$ cat src/rtl/serializador_resultado.sv
// Result matrix serializer: captures a packed DIM x DIM signed matrix on a start
// pulse and streams it row-major, one element per valid/ready handshake.
// Optional feature macro: MATRIZ_TAMANHO_EN (stream only the top-left size x size block).
module serializador_resultado #(
    parameter int unsigned ELEM_W = 8,
    parameter int unsigned DIM    = 5,
    parameter int unsigned IDX_W  = 5
) (
    input  logic                        clk,
    input  logic                        rst,
    input  logic                        start,
    input  logic [DIM*DIM*ELEM_W-1:0]   matriz_in,
    input  logic [2:0]                  size_in,
    output logic [ELEM_W-1:0]           dado_out,
    output logic [IDX_W-1:0]            idx_out,
    output logic                        valid_out,
    input  logic                        ready_in,
    output logic                        last_out,
    output logic                        busy,
    output logic                        done
);

    localparam int unsigned MAT_W = DIM * DIM * ELEM_W;

    typedef enum logic [1:0] {StIdle, StSend, StFim} state_e;

    state_e              state_q, state_d;
    logic [MAT_W-1:0]    shadow_q, shadow_d;
    logic [2:0]          row_q, row_d;
    logic [2:0]          col_q, col_d;
    logic [ELEM_W-1:0]   dado_q, dado_d;
    logic [IDX_W-1:0]    idx_q, idx_d;
    logic                valid_q, valid_d;
    logic                last_q, last_d;
    logic                busy_q, busy_d;
    logic                done_q, done_d;

    // Active size for the current stream and the value captured on start.
    logic [2:0]          size_cur;
    logic [2:0]          size_cap;

`ifdef MATRIZ_TAMANHO_EN
    logic [2:0]          size_q, size_d;

    // Out-of-range sizes (0, 1, above DIM) fall back to the full matrix.
    always_comb begin
        if (size_in >= 3'd2 && size_in <= 3'(DIM)) begin
            size_cap = size_in;
        end else begin
            size_cap = 3'(DIM);
        end
    end

    assign size_cur = size_q;

    // Size register, captured together with the matrix.
    always_ff @(posedge clk or posedge rst) begin
        if (rst) begin
            size_q <= 3'(DIM);
        end else begin
            size_q <= size_d;
        end
    end

    // Size only changes on an accepted start.
    always_comb begin
        size_d = size_q;
        if (state_q == StIdle && start) begin
            size_d = size_cap;
        end
    end
`else
    logic unused_size_in;

    assign unused_size_in = ^size_in;
    assign size_cap       = 3'(DIM);
    assign size_cur       = 3'(DIM);
`endif

    function automatic logic [IDX_W-1:0] idx_of(input logic [2:0] r, input logic [2:0] c);
        return IDX_W'(32'(r) * DIM + 32'(c));
    endfunction

    logic [2:0]        row_nx;
    logic [2:0]        col_nx;
    logic [IDX_W-1:0]  idx_nx;
    logic              last_nx;

    // Position of the beat that follows the current one in the active block.
    always_comb begin
        row_nx = row_q;
        col_nx = col_q + 3'd1;
        if (col_q == size_cur - 3'd1) begin
            col_nx = 3'd0;
            row_nx = row_q + 3'd1;
        end
        idx_nx  = idx_of(row_nx, col_nx);
        last_nx = (row_nx == size_cur - 3'd1) && (col_nx == size_cur - 3'd1);
    end

    // Next-state and next-output logic; all outputs come from registers.
    always_comb begin
        state_d  = state_q;
        shadow_d = shadow_q;
        row_d    = row_q;
        col_d    = col_q;
        dado_d   = dado_q;
        idx_d    = idx_q;
        valid_d  = valid_q;
        last_d   = last_q;
        busy_d   = busy_q;
        done_d   = 1'b0;

        unique case (state_q)
            StIdle: begin
                if (start) begin
                    shadow_d = matriz_in;
                    row_d    = 3'd0;
                    col_d    = 3'd0;
                    dado_d   = matriz_in[ELEM_W-1:0];
                    idx_d    = '0;
                    valid_d  = 1'b1;
                    last_d   = (size_cap == 3'd1);
                    busy_d   = 1'b1;
                    state_d  = StSend;
                end
            end
            StSend: begin
                if (ready_in) begin
                    if (last_q) begin
                        valid_d = 1'b0;
                        last_d  = 1'b0;
                        done_d  = 1'b1;
                        state_d = StFim;
                    end else begin
                        row_d  = row_nx;
                        col_d  = col_nx;
                        idx_d  = idx_nx;
                        dado_d = shadow_q[32'(idx_nx) * ELEM_W +: ELEM_W];
                        last_d = last_nx;
                    end
                end
            end
            StFim: begin
                busy_d  = 1'b0;
                state_d = StIdle;
            end
            default: begin
                valid_d = 1'b0;
                last_d  = 1'b0;
                busy_d  = 1'b0;
                state_d = StIdle;
            end
        endcase
    end

    // FSM state, shadow matrix and registered outputs.
    always_ff @(posedge clk or posedge rst) begin
        if (rst) begin
            state_q  <= StIdle;
            shadow_q <= '0;
            row_q    <= 3'd0;
            col_q    <= 3'd0;
            dado_q   <= '0;
            idx_q    <= '0;
            valid_q  <= 1'b0;
            last_q   <= 1'b0;
            busy_q   <= 1'b0;
            done_q   <= 1'b0;
        end else begin
            state_q  <= state_d;
            shadow_q <= shadow_d;
            row_q    <= row_d;
            col_q    <= col_d;
            dado_q   <= dado_d;
            idx_q    <= idx_d;
            valid_q  <= valid_d;
            last_q   <= last_d;
            busy_q   <= busy_d;
            done_q   <= done_d;
        end
    end

    assign dado_out  = dado_q;
    assign idx_out   = idx_q;
    assign valid_out = valid_q;
    assign last_out  = last_q;
    assign busy      = busy_q;
    assign done      = done_q;

endmodule
$ cat config.mk
export PLATFORM = asap7
export DESIGN_NAME = serializador_resultado
export DESIGN_NICKNAME = d
export VERILOG_FILES = /design/src/rtl/serializador_resultado.sv
export SDC_FILE = /design/constraint.sdc
export NUM_CORES = 1
export LEC_CHECK = 0
export BUFFER_PORTS_ARGS = -buffer_cell BUFx4_ASAP7_75t_R
export CORE_UTILIZATION = 40
export CORNER = BC
export CTS_BUF_LIST = BUFx4_ASAP7_75t_R
export CTS_CLUSTER_DIAMETER = 5
export DETAILED_ROUTE_END_ITERATION = 16
export PLACE_DENSITY_LB_ADDON = 0.12
export SLEW_MARGIN = 10
export SYNTH_ARGS = -nofsm -noshare
export SYNTH_HDL_FRONTEND = slang
export SYNTH_SLANG_ARGS = --single-unit
$ cat constraint.sdc
# times in ps, capacitances in fF
create_clock -name clk -period 742 [get_ports clk]
set_input_delay 74.2 -clock clk [delete_from_list [all_inputs] [get_ports clk]]
set_output_delay 74.2 -clock clk [all_outputs]
set_load 5 [all_outputs]
==> results of run 1 <==
-- state kept, by name, indices dropped and copies added (netlist names) --
signal     count
row_q          3
shadow_q     200
state_q        2
idx_out        5
last_out       1
done           1
col_q          3
busy           1
valid_out      1
dado_out       8
-- power breakdown --
group | total, mW | internal (mW) | switching [mW]
logic | 1.67 | 0.876 | 0.791
clock network | 0.382 | 0.196 | 0.186
registers | 0.996 | 0.806 | 0.190
total | 3.04 | 1.88 | 1.17
-- worst min-delay path by stage --
stage / cells after the start / slack (ps) / endpoint
2_1_floorplan: 1 / 37 / busy
3_3_place_gp: 1 / 38 / busy
3_5_place_dp: 1 / 39 / dado_out[4]
4_1_cts: 2 / 13 / shadow_q[180]
5_1_grt: 2 / 11 / shadow_q[158]
6_report: 2 / 19 / state_q[1]
-- per-layer routing --
metal | GRT usage | share of wire
M2 | 0.233 | 0.40
M3 | 0.182 | 0.46
M4 | 0.0403 | 0.10
M5 | 0.0340 | 0.046
M6 | 0 | 0
M7 | 0 | 0
-- critical path, stage by stage (launching register included) --
cell	delay [ps]
DFFASRHQNx1	86
INVx1	39
AND2x2	24
AO32x1	24
AOI22x1	15
FAx1	49
INVx2	47
AND3x1	35
OR4x1	32
AO21x1	20
AO222x2	32
AOI22x1	11
-- layout make-up --
| type | instances | area [um^2] | share of cell area |
|---|---|---|---|
| well taps | 154 | 4.49 | 0.0212 |
| multi-input cells | 813 | 79.6 | 0.375 |
| repair buffers | 230 | 23.7 | 0.112 |
| inverters | 45 | 2.03 | 0.00955 |
| flip-flops and latches | 225 | 85.3 | 0.402 |
| clock inverters | 18 | 1.15 | 0.00543 |
| clock buffers | 59 | 6.02 | 0.0284 |
| tie cells | 225 | 9.84 | 0.0464 |
-- synth_stat cells --
master	n
AND2x2	22
AND3x1	137
AND4x1	1
AO21x1	49
AO21x2	1
AO222x2	8
AO22x1	8
AO32x1	2
AO33x2	1
AOI21x1	10
AOI22x1	17
BUFx10	1
BUFx2	82
BUFx3	9
BUFx4f	1
BUFx5	1
BUFx6f	4
DFFASRHQNx1	225
FAx1	1
INVx1	44
INVx2	1
NAND2x1	223
NAND2x2	1
NAND3x1	1
NOR2x1	3
OA211x2	18
OA21x2	205
OA33x2	1
OAI21x1	23
OR2x2	26
OR3x1	8
OR3x2	1
OR4x1	33
OR5x1	1
TIEHIx1	1
XNOR2x1	1
XNOR2x2	6
XOR2x1	1
XOR2x2	4
-- through the flow --
| stage | cell area [um^2] | cells | hold WS, ps |
|---|---|---|---|
| global placement | 205 | 1691 | 38.3 |
| floorplan | 184 | 1406 | 37.1 |
| CTS | 212 | 1768 | 13.3 |
| global route | 212 | 1769 | 10.7 |
| detailed placement | 205 | 1691 | 38.9 |
| finish | 212 | 1769 | 18.6 |
-- kinds of logic (layout without fill, tap and decap cells) --
| group | count (synthesis) | in the layout | share of synthesized area |
|---|---|---|---|
| and+or+nand+nor | 457 | 457 | 0.233 |
| AOI/OAI and AO/OA | 343 | 343 | 0.210 |
| DFF | 225 | 225 | 0.488 |
| buffers and inverters | 143 | 352 | 0.0559 |
| xor gates and xnor gates | 12 | 12 | 0.0112 |
| adders and majority gates | 1 | 1 | 0.00117 |
| other | 1 | 225 | 0.000250 |
==> flow_summary.html, run 1 <==
<table>
<tr><th>Metric</th><th>Value</th></tr>
<tr><th colspan="2">Timing</th></tr>
<tr><td>Slew margin rel.</td><td>0.159</td></tr>
<tr><td>RSZ-0062 raised after global routing</td><td>no</td></tr>
<tr><td>Worst-margin pin slew</td><td>269 ps</td></tr>
<tr><td>Final worst-path cycle share</td><td>0.677</td></tr>
<tr><td>Shortest clock period the worst path allows after layout</td><td>around 500 ps</td></tr>
<tr><td>Achievable frequency</td><td>1.99 GHz</td></tr>
<tr><td>Total Negative Setup Slacks</td><td>0 ps</td></tr>
<tr><td># setup viols final</td><td>0</td></tr>
<tr><td>Worst setup margin</td><td>240 ps</td></tr>
<tr><td>Worst setup skew after layout</td><td>~6.3 ps</td></tr>
<tr><td>Number of failing hold endpoints at the final stage</td><td>0</td></tr>
<tr><td>Number of pins with negative max-slew slack in the final report</td><td>0</td></tr>
<tr><th colspan="2">Clock network</th></tr>
<tr><td>Master cell of the clock root buffer</td><td>BUFx4</td></tr>
<tr><td>Setup fix buffers added after clock tree synthesis</td><td>0</td></tr>
<tr><td>Clock-pin slew on the worst setup and hold paths</td><td>13 ps</td></tr>
<tr><td>Clock buffer depth</td><td>3</td></tr>
<tr><td>TritonCTS clock tree</td><td>built</td></tr>
<tr><td>Number of buffers inserted during clock tree synthesis</td><td>45</td></tr>
<tr><td>CTS Hold Bufs</td><td>0</td></tr>
<tr><td>Sink count of the clock tree</td><td>225</td></tr>
<tr><td>Level count of the clock H-tree</td><td>2</td></tr>
<tr><td>Resized cells post-CTS</td><td>0</td></tr>
<tr><td>Clock latency on the worst-skew pair</td><td>approximately 74 ps</td></tr>
<tr><th colspan="2">Floorplan</th></tr>
<tr><td>Die ar.</td><td>~520 um^2</td></tr>
<tr><td>Core region area</td><td>433 um^2</td></tr>
<tr><td>Number of top-level design ports</td><td>around 220</td></tr>
<tr><td>Number of placement rows</td><td>slightly below 80</td></tr>
<tr><td>Initial Util</td><td>0.403</td></tr>
<tr><td>DIE HEIGHT</td><td>~23 um</td></tr>
<tr><td>X dimension of the die</td><td>about 23 um</td></tr>
<tr><th colspan="2">Critical path</th></tr>
<tr><td>Reg-to-reg critical path endpoint</td><td>dado_out[2]</td></tr>
<tr><td>Startpoint of the lowest-slack register-to-register path</td><td>row_q[0]</td></tr>
<tr><td>Arrival time of the worst setup path</td><td>559 ps</td></tr>
<tr><td>Worst endpoint required time</td><td>around 800 ps</td></tr>
<tr><td>Start point of the critical path</td><td>row_q[0]</td></tr>
<tr><td>Critical path endpoint</td><td>dado_out[2]</td></tr>
<tr><td>Maximum fanout along the worst path</td><td>66</td></tr>
<tr><td>Register-to-register path setup slack</td><td>~240 ps</td></tr>
<tr><td>Crit start category</td><td>flip-flop</td></tr>
<tr><td>Type of destination of the critical path</td><td>flip-flop</td></tr>
<tr><td>Critical path type</td><td>flip-flop to flip-flop</td></tr>
<tr><td>Cell count of the worst reg-to-reg path</td><td>11</td></tr>
<tr><th colspan="2">Detailed routing</th></tr>
<tr><td>Detail-routed via count per cell</td><td>between 7 and 8</td></tr>
<tr><td>Drt drc</td><td>0</td></tr>
<tr><td>First DRT Iteration DRCs</td><td>roughly 330</td></tr>
<tr><td>Routed M2 length</td><td>around 1.7 mm</td></tr>
<tr><td>Routed Wire Length</td><td>4.33 mm</td></tr>
<tr><td>M4 WL post-DR</td><td>444 um</td></tr>
<tr><td>Vias post-DR</td><td>between 10000 and 15000</td></tr>
<tr><td>M3 wirelength from detailed routing</td><td>1.98 mm</td></tr>
<tr><td>Remaining antenna violation count after routing</td><td>0</td></tr>
<tr><td>Number of search-and-repair iterations in the first detailed-routing pass</td><td>4</td></tr>
<tr><td>Routed wirelength normalized by instance count</td><td>about 2.4 um</td></tr>
<tr><th colspan="2">GRT</th></tr>
<tr><td>Via count of the first global-routing pass</td><td>between 10000 and 15000</td></tr>
<tr><td>Largest net degree at the start of global routing</td><td>between 100 and 150</td></tr>
<tr><td>Global-route wire length before repair</td><td>between 6 and 7 mm</td></tr>
<tr><td>Global routing usage summed across all routing layers</td><td>0.0986</td></tr>
<tr><td>Overflow left after global routing</td><td>0</td></tr>
<tr><th colspan="2">Cells and area</th></tr>
<tr><td>Layout overhead on the synthesized area</td><td>21.5%</td></tr>
<tr><td>Commonest non-fill, non-tap cell in the layout</td><td>BUFx4</td></tr>
<tr><td>Antenna diode instance count</td><td>0</td></tr>
<tr><td>Commonest cells after routing, fill and taps aside</td><td>BUFx4 (279), DFFASRHQNx1 (225), TIEHIx1 (225), NAND2x1 (223), OA21x2 (205)</td></tr>
<tr><td>Fillcell total</td><td>approximately 2300</td></tr>
<tr><td>Final Util</td><td>0.490</td></tr>
<tr><td>Layout cell share with drive strength beyond 1</td><td>0.375</td></tr>
<tr><td>Net total in the final layout</td><td>~1800</td></tr>
<tr><th colspan="2">Worst hold path</th></tr>
<tr><td>Hold WC Path Type</td><td>input pin to flip-flop</td></tr>
<tr><td>Startpoint of the most critical hold path</td><td>ready_in</td></tr>
<tr><th colspan="2">Logic synthesis</th></tr>
<tr><td>Synth top area share</td><td>0.488</td></tr>
<tr><td>Area contributors post-synth</td><td>DFFASRHQNx1 (49%), OA21x2 (12%), NAND2x1 (11%)</td></tr>
<tr><td>Warning count from the yosys run</td><td>1</td></tr>
<tr><td>Fraction of the yosys area taken by sequential cells</td><td>0.488</td></tr>
<tr><td>Area of the mapped netlist</td><td>175 um^2</td></tr>
<tr><td>Cells after synthesis</td><td>1182</td></tr>
<tr><td>Cell type with the largest total area after synthesis</td><td>DFFASRHQNx1</td></tr>
<tr><td>Avg Cell Area, Syn</td><td>between 0.1 and 0.15 um^2</td></tr>
<tr><td>Total of flip-flops plus latches after synthesis</td><td>225</td></tr>
<tr><td>Unique masters post-synth</td><td>39</td></tr>
<tr><th colspan="2">Placement</th></tr>
<tr><td>Number of input and output port buffers inserted</td><td>between 200 and 250</td></tr>
<tr><td>HPWL reported at the end of detailed placement</td><td>~3.0 mm</td></tr>
<tr><td>Post-placement worst setup slack</td><td>267 ps</td></tr>
<tr><td>Placer congestion estimate</td><td>approximately 0.55</td></tr>
<tr><th colspan="2">Power</th></tr>
<tr><td>Power, Total</td><td>roughly 3.0 mW</td></tr>
<tr><td>Total power per unit cell area</td><td>approximately 14000 nW/um^2</td></tr>
<tr><td>Worst IR drop on VDD</td><td>approximately 5.3 mV</td></tr>
<tr><td>Pleak</td><td>roughly 110 nW</td></tr>
<tr><th colspan="2">Run</th></tr>
<tr><td>Max-cap violations</td><td>0</td></tr>
<tr><th colspan="2">Outcome</th></tr>
<tr><td>Run status</td><td>complete, no violations</td></tr>
</table>
No activity file was read; power rests on OpenSTA's default activity.
==> inputs of run 2 (changes only) <==
Clock period 742 ps to 433 ps, I/O delays scaled along.
==> flow_summary.html, run 2 (synthesized netlist as in run 1, its figures left out) <==
<table>
<tr><th>Metric</th><th>Value</th></tr>
<tr><th colspan="2">Critical path</th></tr>
<tr><td>Reg-to-reg critical path endpoint</td><td>dado_out[5]</td></tr>
<tr><td>List of cells traversed by the critical path</td><td>OR3x2 -&gt; INVx1 -&gt; AO21x1 -&gt; AO32x1 -&gt; AOI22x1 -&gt; FAx1 -&gt; BUFx3 -&gt; INVx2 -&gt; BUFx3 -&gt; AND3x1 -&gt; OR4x1 -&gt; AO21x1 -&gt; AO222x2 -&gt; AOI22x1</td></tr>
<tr><td>Register-to-register path setup slack</td><td>35 ps (-205 ps)</td></tr>
<tr><td>Type of destination of the critical path</td><td>flip-flop</td></tr>
<tr><td>Worst endpoint required time</td><td>490 ps (-308 ps)</td></tr>
<tr><td>Worst path slowest cell</td><td>DFFASRHQNx1</td></tr>
<tr><td>Critical path's largest stage delay</td><td>66 ps (-20 ps)</td></tr>
<tr><td>Critical path type</td><td>flip-flop to flip-flop</td></tr>
<tr><td>Arrival time of the worst setup path</td><td>455 ps (-103 ps)</td></tr>
<tr><td>Startpoint of the lowest-slack register-to-register path</td><td>col_q[2]</td></tr>
<tr><td>Maximum fanout along the worst path</td><td>34 (-48%)</td></tr>
<tr><td>Cell count of the worst reg-to-reg path</td><td>14 (+3)</td></tr>
<tr><td>Crit start category</td><td>flip-flop</td></tr>
<tr><th colspan="2">Detailed routing</th></tr>
<tr><td>Detail-routed via count per cell</td><td>6.59 (-8.5%)</td></tr>
<tr><td>Vias post-DR</td><td>14500 (+14%)</td></tr>
<tr><td>Number of search-and-repair iterations in the first detailed-routing pass</td><td>4 (unchanged)</td></tr>
<tr><td>Drt drc</td><td>0 (unchanged)</td></tr>
<tr><td>Routed Wire Length</td><td>4.57 mm (+5.5%)</td></tr>
<tr><td>First DRT Iteration DRCs</td><td>358 (+7.2%)</td></tr>
<tr><td>Remaining antenna violation count after routing</td><td>0 (unchanged)</td></tr>
<tr><td>Routed wirelength normalized by instance count</td><td>2.07 um (-15%)</td></tr>
<tr><th colspan="2">Cells and area</th></tr>
<tr><td>Fillcell total</td><td>2342 (unchanged)</td></tr>
<tr><td>Number of flip-flops in the largest register</td><td>200 (unchanged)</td></tr>
<tr><td>Commonest non-fill, non-tap cell in the layout</td><td>BUFx2</td></tr>
<tr><td>Commonest cells after routing, fill and taps aside</td><td>BUFx2 (405), BUFx4 (282), DFFASRHQNx1 (225), TIEHIx1 (225), NAND2x1 (223)</td></tr>
<tr><td>Layout cell share with drive strength beyond 1</td><td>0.507 (+0.133)</td></tr>
<tr><td>Top reg by flops</td><td>shadow_q</td></tr>
<tr><td>Net total in the final layout</td><td>2223 (+24%)</td></tr>
<tr><td>Antenna diode instance count</td><td>0 (unchanged)</td></tr>
<tr><td>Layout overhead on the synthesized area</td><td>39.9%</td></tr>
<tr><th colspan="2">GRT</th></tr>
<tr><td>Global-route wire length before repair</td><td>7.08 mm (+7.9%)</td></tr>
<tr><td>Overflow left after global routing</td><td>0 (unchanged)</td></tr>
<tr><td>Largest net degree at the start of global routing</td><td>78 (-38%)</td></tr>
<tr><td>Via count of the first global-routing pass</td><td>13600 (+18%)</td></tr>
<tr><td>Global routing usage summed across all routing layers</td><td>0.104 (+0.00583)</td></tr>
<tr><th colspan="2">Timing</th></tr>
<tr><td>Number of pins with negative max-slew slack in the final report</td><td>0 (unchanged)</td></tr>
<tr><td>Achievable frequency</td><td>2.51 GHz (+26%)</td></tr>
<tr><td>Worst setup skew after layout</td><td>5.66 ps (-0.609 ps)</td></tr>
<tr><td>Shortest clock period the worst path allows after layout</td><td>398 ps (-104 ps)</td></tr>
<tr><td>RSZ-0062 raised after global routing</td><td>no</td></tr>
<tr><td>Final worst-path cycle share</td><td>0.920 (+0.243)</td></tr>
<tr><td>Post-route worst hold slack</td><td>4.26 ps (-14.3 ps)</td></tr>
<tr><td>Worst-margin pin slew</td><td>269 ps (+0.152 ps)</td></tr>
<tr><td># setup viols final</td><td>0 (unchanged)</td></tr>
<tr><td>Total Negative Setup Slacks</td><td>0 ps (unchanged)</td></tr>
<tr><td>Slew margin rel.</td><td>0.158 (-0.000474)</td></tr>
<tr><td>Number of failing hold endpoints at the final stage</td><td>0 (unchanged)</td></tr>
<tr><th colspan="2">Run</th></tr>
<tr><td>Max-cap violations</td><td>0 (unchanged)</td></tr>
<tr><th colspan="2">Clock network</th></tr>
<tr><td>Master cell of the clock root buffer</td><td>BUFx4</td></tr>
<tr><td>Resized cells post-CTS</td><td>0 (unchanged)</td></tr>
<tr><td>Clock latency on the worst-skew pair</td><td>73 ps (about the same)</td></tr>
<tr><td>Clock buffer depth</td><td>3 (unchanged)</td></tr>
<tr><td>Level count of the clock H-tree</td><td>2 (unchanged)</td></tr>
<tr><td>Number of buffers inserted during clock tree synthesis</td><td>45 (unchanged)</td></tr>
<tr><td>Clock-pin slew on the worst setup and hold paths</td><td>13 ps (about the same)</td></tr>
<tr><td>Sink count of the clock tree</td><td>225 (unchanged)</td></tr>
<tr><td>CTS Hold Bufs</td><td>362 (+362)</td></tr>
<tr><td>TritonCTS clock tree</td><td>built</td></tr>
<tr><td>Setup fix buffers added after clock tree synthesis</td><td>0 (unchanged)</td></tr>
<tr><th colspan="2">Placement</th></tr>
<tr><td>Number of input and output port buffers inserted</td><td>220 (unchanged)</td></tr>
<tr><td>Placer congestion estimate</td><td>0.569 (+3.8%)</td></tr>
<tr><td>HPWL reported at the end of detailed placement</td><td>3.16 mm (+6.5%)</td></tr>
<tr><th colspan="2">Power</th></tr>
<tr><td>Worst IR drop on VDD</td><td>7.68 mV (+44%)</td></tr>
<tr><td>Pleak</td><td>134 nW (+18%)</td></tr>
<tr><td>Total power per unit cell area</td><td>22000 nW/um^2 (+53%)</td></tr>
<tr><th colspan="2">Floorplan</th></tr>
<tr><td>X dimension of the die</td><td>22.9 um (unchanged)</td></tr>
<tr><td>Number of placement rows</td><td>77 (unchanged)</td></tr>
<tr><td>Initial Util</td><td>0.403 (unchanged)</td></tr>
<tr><td>Die ar.</td><td>524 um^2 (unchanged)</td></tr>
<tr><td>Number of top-level design ports</td><td>224 (unchanged)</td></tr>
<tr><td>DIE HEIGHT</td><td>22.9 um (unchanged)</td></tr>
<tr><td>Core region area</td><td>433 um^2 (unchanged)</td></tr>
<tr><th colspan="2">Worst hold path</th></tr>
<tr><td>Hold WC Path Type</td><td>input pin to flip-flop</td></tr>
<tr><td>Hold path depth</td><td>4 (+2)</td></tr>
<tr><td>Terminating pin of the worst hold path</td><td>dado_out[1]</td></tr>
<tr><td>Startpoint of the most critical hold path</td><td>matriz_in[1]</td></tr>
<tr><th colspan="2">Outcome</th></tr>
<tr><td>Run status</td><td>complete, no violations</td></tr>
</table>
## run 2: worst max path at each step
| stage | startpoint | endpoint | slack, ps | depth (start not counted) |
|---|---|---|---|---|
| 2_1_floorplan | col_q[2] | dado_out[7] | 47 | 16 |
| 3_3_place_gp | col_q[2] | dado_out[7] | 40 | 15 |
| 3_5_place_dp | col_q[0] | dado_out[7] | 39 | 14 |
| 4_1_cts | col_q[0] | dado_out[7] | 37 | 14 |
| 5_1_grt | col_q[2] | dado_out[5] | 20 | 14 |
| 6_report | col_q[2] | dado_out[5] | 35 | 14 |
## run 2: stage by stage
step	setup WS, ps	utilization	std cells	total power, mW	instance area (um^2)
5_1_grt	20.4	0.564	2204	5.55	244
6_report	34.8	0.564	2204	5.36	244
3_5_place_dp	39.4	0.478	1717	4.62	207
4_1_cts	37.2	0.557	2161	5.36	241
3_3_place_gp	39.8	0.478	1717	4.61	207
2_1_floorplan	46.6	-	1406	4.22	184
## run 2: routing by layer
metal	wire, um	part of all wire	GRT usage
M7	0	0	0
M6	0	0	0
M5	179	0.039	0.0320
M4	405	0.089	0.0279
M3	2190	0.48	0.203
M2	1790	0.39	0.252
## run 2: layout make-up
type | instances | area [um^2] | area share
multi-input cells | 813 | 79.6 | 0.326
repair buffers | 660 | 55.6 | 0.227
inverters | 45 | 2.04 | 0.00835
clock buffers | 62 | 6.33 | 0.0259
tie cells | 225 | 9.84 | 0.0403
clock inverters | 20 | 1.20 | 0.00489
flip-flops and latches | 225 | 85.3 | 0.349
well taps | 154 | 4.49 | 0.0184
## run 2: where the power goes
group / switching (mW) / internal [mW]
clock network: 0.319 / 0.351
logic: 1.41 / 1.59
registers: 0.312 / 1.38
total: 2.05 / 3.32
## run 2: worst max-delay path: cells and delay by family, from the launching register on
kind / cells / cell delay [ps]
flip-flops: 1 / 66
AND/OR/NAND/NOR: 3 / 88
buffers and inverters: 4 / 62
AO/OA/AOI/OAI: 6 / 107
adder cells (fa/ha/maj): 1 / 41
==> inputs of run 3 (changes only) <==
Settings changed: PLACE_DENSITY set to 0.72, PLACE_DENSITY_LB_ADDON 0.12 to not set.
==> flow_summary.html, run 3 (synthesized netlist as in run 1, its figures left out) <==
<table>
<tr><th>Metric</th><th>Value</th></tr>
<tr><th colspan="2">Detailed routing</th></tr>
<tr><td>Routed M2 length</td><td>1.69 mm (-6.0%)</td></tr>
<tr><td>M3 wirelength from detailed routing</td><td>2.26 mm (+3.3%)</td></tr>
<tr><td>Detail-routed via count per cell</td><td>6.71 (+1.9%)</td></tr>
<tr><td>Routed Wire Length</td><td>4.63 mm (+1.2%)</td></tr>
<tr><td>Remaining antenna violation count after routing</td><td>0 (unchanged)</td></tr>
<tr><td>Drt drc</td><td>0 (unchanged)</td></tr>
<tr><td>Vias post-DR</td><td>14700 (+1.4%)</td></tr>
<tr><td>Routed wirelength normalized by instance count</td><td>2.11 um (+1.8%)</td></tr>
<tr><td>M4 WL post-DR</td><td>471 um (+16%)</td></tr>
<tr><td>First DRT Iteration DRCs</td><td>396 (+11%)</td></tr>
<tr><td>Number of search-and-repair iterations in the first detailed-routing pass</td><td>4 (unchanged)</td></tr>
<tr><th colspan="2">Critical path</th></tr>
<tr><td>Start point of the critical path</td><td>col_q[0]</td></tr>
<tr><td>Worst path slowest cell</td><td>DFFASRHQNx1</td></tr>
<tr><td>Critical path type</td><td>flip-flop to flip-flop</td></tr>
<tr><td>Maximum fanout along the worst path</td><td>16 (-53%)</td></tr>
<tr><td>Arrival time of the worst setup path</td><td>462 ps (+6 ps)</td></tr>
<tr><td>List of cells traversed by the critical path</td><td>BUFx3 -&gt; XOR2x2 -&gt; AO32x1 -&gt; AOI22x1 -&gt; FAx1 -&gt; BUFx6f -&gt; INVx2 -&gt; BUFx3 -&gt; AND3x1 -&gt; OR4x1 -&gt; AND2x2 -&gt; AO21x1 -&gt; AO222x2 -&gt; AOI22x1</td></tr>
<tr><td>Cell count of the worst reg-to-reg path</td><td>14 (unchanged)</td></tr>
<tr><td>Cell class contributing the biggest share of worst-path delay</td><td>compound AO/OA/AOI/OAI gates</td></tr>
<tr><td>Reg-to-reg critical path endpoint</td><td>dado_out[4]</td></tr>
<tr><td>Crit start category</td><td>flip-flop</td></tr>
<tr><td>Instance count on the critical path</td><td>14 (unchanged)</td></tr>
<tr><td>Startpoint of the lowest-slack register-to-register path</td><td>col_q[0]</td></tr>
<tr><td>Type of destination of the critical path</td><td>flip-flop</td></tr>
<tr><td>Register-to-register path setup slack</td><td>26 ps (-9 ps)</td></tr>
<tr><td>Worst path buffer plus inverter count</td><td>4 (unchanged)</td></tr>
<tr><td>Critical path endpoint</td><td>dado_out[4]</td></tr>
<tr><td>Worst endpoint required time</td><td>487 ps (-3 ps)</td></tr>
<tr><td>Critical path's largest stage delay</td><td>62 ps (-4 ps)</td></tr>
<tr><th colspan="2">GRT</th></tr>
<tr><td>Via count of the first global-routing pass</td><td>13700 (+0.90%)</td></tr>
<tr><td>M3 layer usage reported by global route</td><td>0.208 (+0.00512)</td></tr>
<tr><td>Global-route wire length before repair</td><td>7.13 mm (+0.61%)</td></tr>
<tr><td>Global routing usage summed across all routing layers</td><td>0.104 (-0.000109)</td></tr>
<tr><td>Largest net degree at the start of global routing</td><td>87 (+12%)</td></tr>
<tr><td>M4 layer usage reported by global route</td><td>0.0269 (-0.00103)</td></tr>
<tr><td>M2 global-route usage</td><td>0.244 (-0.00779)</td></tr>
<tr><td>Global route hottest layer</td><td>M2</td></tr>
<tr><td>Overflow left after global routing</td><td>0 (unchanged)</td></tr>
<tr><th colspan="2">Power</th></tr>
<tr><td>Worst IR drop on VDD</td><td>7.09 mV (-7.6%)</td></tr>
<tr><td>Cell-internal power</td><td>3.31 mW (-0.27%)</td></tr>
<tr><td>Pleak</td><td>133 nW (-0.83%)</td></tr>
<tr><td>Switching power as a share of total power</td><td>0.383 (+0.00187)</td></tr>
<tr><td>Part of the total power dissipated in the clock network</td><td>0.123 (-0.002)</td></tr>
<tr><td>Switch Pwr</td><td>2.06 mW (+0.52%)</td></tr>
<tr><td>Portion of total power attributed to combinational logic</td><td>0.562 (+0.003)</td></tr>
<tr><td>Seq pwr share</td><td>0.316 (about the same)</td></tr>
<tr><td>Total power per unit cell area</td><td>22000 nW/um^2 (+0.34%)</td></tr>
<tr><td>Power, Total</td><td>5.36 mW (about the same)</td></tr>
<tr><th colspan="2">Cells and area</th></tr>
<tr><td>Layout overhead on the synthesized area</td><td>39.5%</td></tr>
<tr><td>Commonest cells after routing, fill and taps aside</td><td>BUFx2 (405), BUFx4 (278), DFFASRHQNx1 (225), TIEHIx1 (225), NAND2x1 (223)</td></tr>
<tr><td>Layout cell share with drive strength beyond 1</td><td>0.504 (-0.00290)</td></tr>
<tr><td>Number of flip-flops in the largest register</td><td>200 (unchanged)</td></tr>
<tr><td>Net total in the final layout</td><td>2214 (-0.40%)</td></tr>
<tr><td>Sequential cell area</td><td>85.3 um^2 (unchanged)</td></tr>
<tr><td>Fillcell total</td><td>2035 (-13%)</td></tr>
<tr><td>Top reg by flops</td><td>shadow_q</td></tr>
<tr><td>Antenna diode instance count</td><td>0 (unchanged)</td></tr>
<tr><td>Multi-input logic area</td><td>79.6 um^2 (unchanged)</td></tr>
<tr><td>Commonest non-fill, non-tap cell in the layout</td><td>BUFx2</td></tr>
<tr><th colspan="2">Clock network</th></tr>
<tr><td>Clock buffer depth</td><td>3 (unchanged)</td></tr>
<tr><td>Resized cells post-CTS</td><td>0 (unchanged)</td></tr>
<tr><td>Clock-pin slew on the worst setup and hold paths</td><td>14 ps (about the same)</td></tr>
<tr><td>Setup fix buffers added after clock tree synthesis</td><td>0 (unchanged)</td></tr>
<tr><td>Clock latency on the worst-skew pair</td><td>73 ps (about the same)</td></tr>
<tr><td>Master cell of the clock root buffer</td><td>BUFx4</td></tr>
<tr><td>TritonCTS clock tree</td><td>built</td></tr>
<tr><td>Number of buffers inserted during clock tree synthesis</td><td>45 (unchanged)</td></tr>
<tr><td>Level count of the clock H-tree</td><td>2 (unchanged)</td></tr>
<tr><td>Sink count of the clock tree</td><td>225 (unchanged)</td></tr>
<tr><th colspan="2">Floorplan</th></tr>
<tr><td>DIE HEIGHT</td><td>22.9 um (unchanged)</td></tr>
<tr><td>Die ar.</td><td>524 um^2 (unchanged)</td></tr>
<tr><td>Core region area</td><td>433 um^2 (unchanged)</td></tr>
<tr><td>Number of top-level design ports</td><td>224 (unchanged)</td></tr>
<tr><td>X dimension of the die</td><td>22.9 um (unchanged)</td></tr>
<tr><td>Initial Util</td><td>0.403 (unchanged)</td></tr>
<tr><td>Number of placement rows</td><td>77 (unchanged)</td></tr>
<tr><th colspan="2">Placement</th></tr>
<tr><td>Number of input and output port buffers inserted</td><td>220 (unchanged)</td></tr>
<tr><td>HPWL reported at the end of detailed placement</td><td>3.08 mm (-2.5%)</td></tr>
<tr><td>Post-placement worst setup slack</td><td>33.5 ps (-5.91 ps)</td></tr>
<tr><td>Placer congestion estimate</td><td>0.603 (+6.0%)</td></tr>
<tr><th colspan="2">Run</th></tr>
<tr><td>Max-cap violations</td><td>0 (unchanged)</td></tr>
<tr><th colspan="2">Outcome</th></tr>
<tr><td>Run status</td><td>complete, no violations</td></tr>
<tr><th colspan="2">Worst hold path</th></tr>
<tr><td>Hold WC Path Type</td><td>input pin to flip-flop</td></tr>
<tr><td>Startpoint of the most critical hold path</td><td>matriz_in[2]</td></tr>
<tr><th colspan="2">Timing</th></tr>
<tr><td>Worst-margin pin slew</td><td>240 ps (-29.4 ps)</td></tr>
<tr><td>Slew margin rel.</td><td>0.250 (+0.0919)</td></tr>
<tr><td>Number of failing hold endpoints at the final stage</td><td>0 (unchanged)</td></tr>
<tr><td>Achievable frequency</td><td>2.46 GHz (-2.2%)</td></tr>
<tr><td>Worst setup margin</td><td>25.9 ps (-8.95 ps)</td></tr>
<tr><td>Worst setup skew after layout</td><td>5.81 ps (+0.150 ps)</td></tr>
<tr><td>Shortest clock period the worst path allows after layout</td><td>407 ps (+8.95 ps)</td></tr>
<tr><td>Number of pins with negative max-slew slack in the final report</td><td>0 (unchanged)</td></tr>
<tr><td>Final worst-path cycle share</td><td>0.940 (+0.0207)</td></tr>
<tr><td>RSZ-0062 raised after global routing</td><td>no</td></tr>
<tr><td># setup viols final</td><td>0 (unchanged)</td></tr>
<tr><td>Total Negative Setup Slacks</td><td>0 ps (unchanged)</td></tr>
</table>
## run 3: cell count changes in the layout (fill, tap and decap cells not counted)
cell	before	now
INVx4	1	3
INVx2	20	15
INVx5	0	1
BUFx6f	9	13
BUFx3	26	13
INVx3	2	5
BUFx4	282	278
## run 3: power groups by stage
stage | registers (mW) | clock network (mW) | logic [mW]
after detailed placement | 1.71 | 0 | 2.90
final | 1.69 | 0.658 | 3.01
after CTS | 1.69 | 0.664 | 2.98
after global placement | 1.71 | 0 | 2.89
after floorplan | 1.67 | 0 | 2.56
after global routing | 1.71 | 0.697 | 3.13
## run 3: per-stage QoR
stage	area (um^2)	utilization	std cells	hold WS, ps
after floorplan	184	-	1406	37.1
after global placement	207	0.477	1708	38.5
after detailed placement	207	0.477	1708	38.7
after CTS	240	0.554	2145	-12.0
after global routing	244	0.562	2192	0.205
final	244	0.562	2192	4.98
## run 3: cell type report
type / instances / share of cell area
Clock inverter: 21 / 0.00575
Tie cell: 225 / 0.0404
Multi-Input combinational cell: 813 / 0.327
Clock buffer: 58 / 0.0243
Inverter: 45 / 0.00838
Sequential cell: 225 / 0.350
Tap cell: 154 / 0.0184
Timing Repair Buffer: 651 / 0.226
## run 3: worst min path at each step
stage,cells past startpoint,end
floorplan,1,busy
global placement,1,busy
detailed placement,1,dado_out[3]
CTS,2,shadow_q[145]
global route,4,dado_out[2]
finish,4,dado_out[2]
## run 3: repair_timing
action	4_1_cts	5_1_grt
hold endpoints to repair	229	41
hold buffers	358	47
setup endpoints to repair	0	0
## run 3: layer usage
layer / part of all wire / up-vias
M2: 0.36 / 8018
M1: - / 5489
M6: 0 / 0
M5: 0.044 / 0
M4: 0.10 / 211
M3: 0.49 / 993
M7: 0 / -
## run 3: tightest hold or removal path, delay by kind of cell
kind,cells,cell delay (ps)
AOI/OAI and AO/OA,2,17
buffers and inverters,2,29
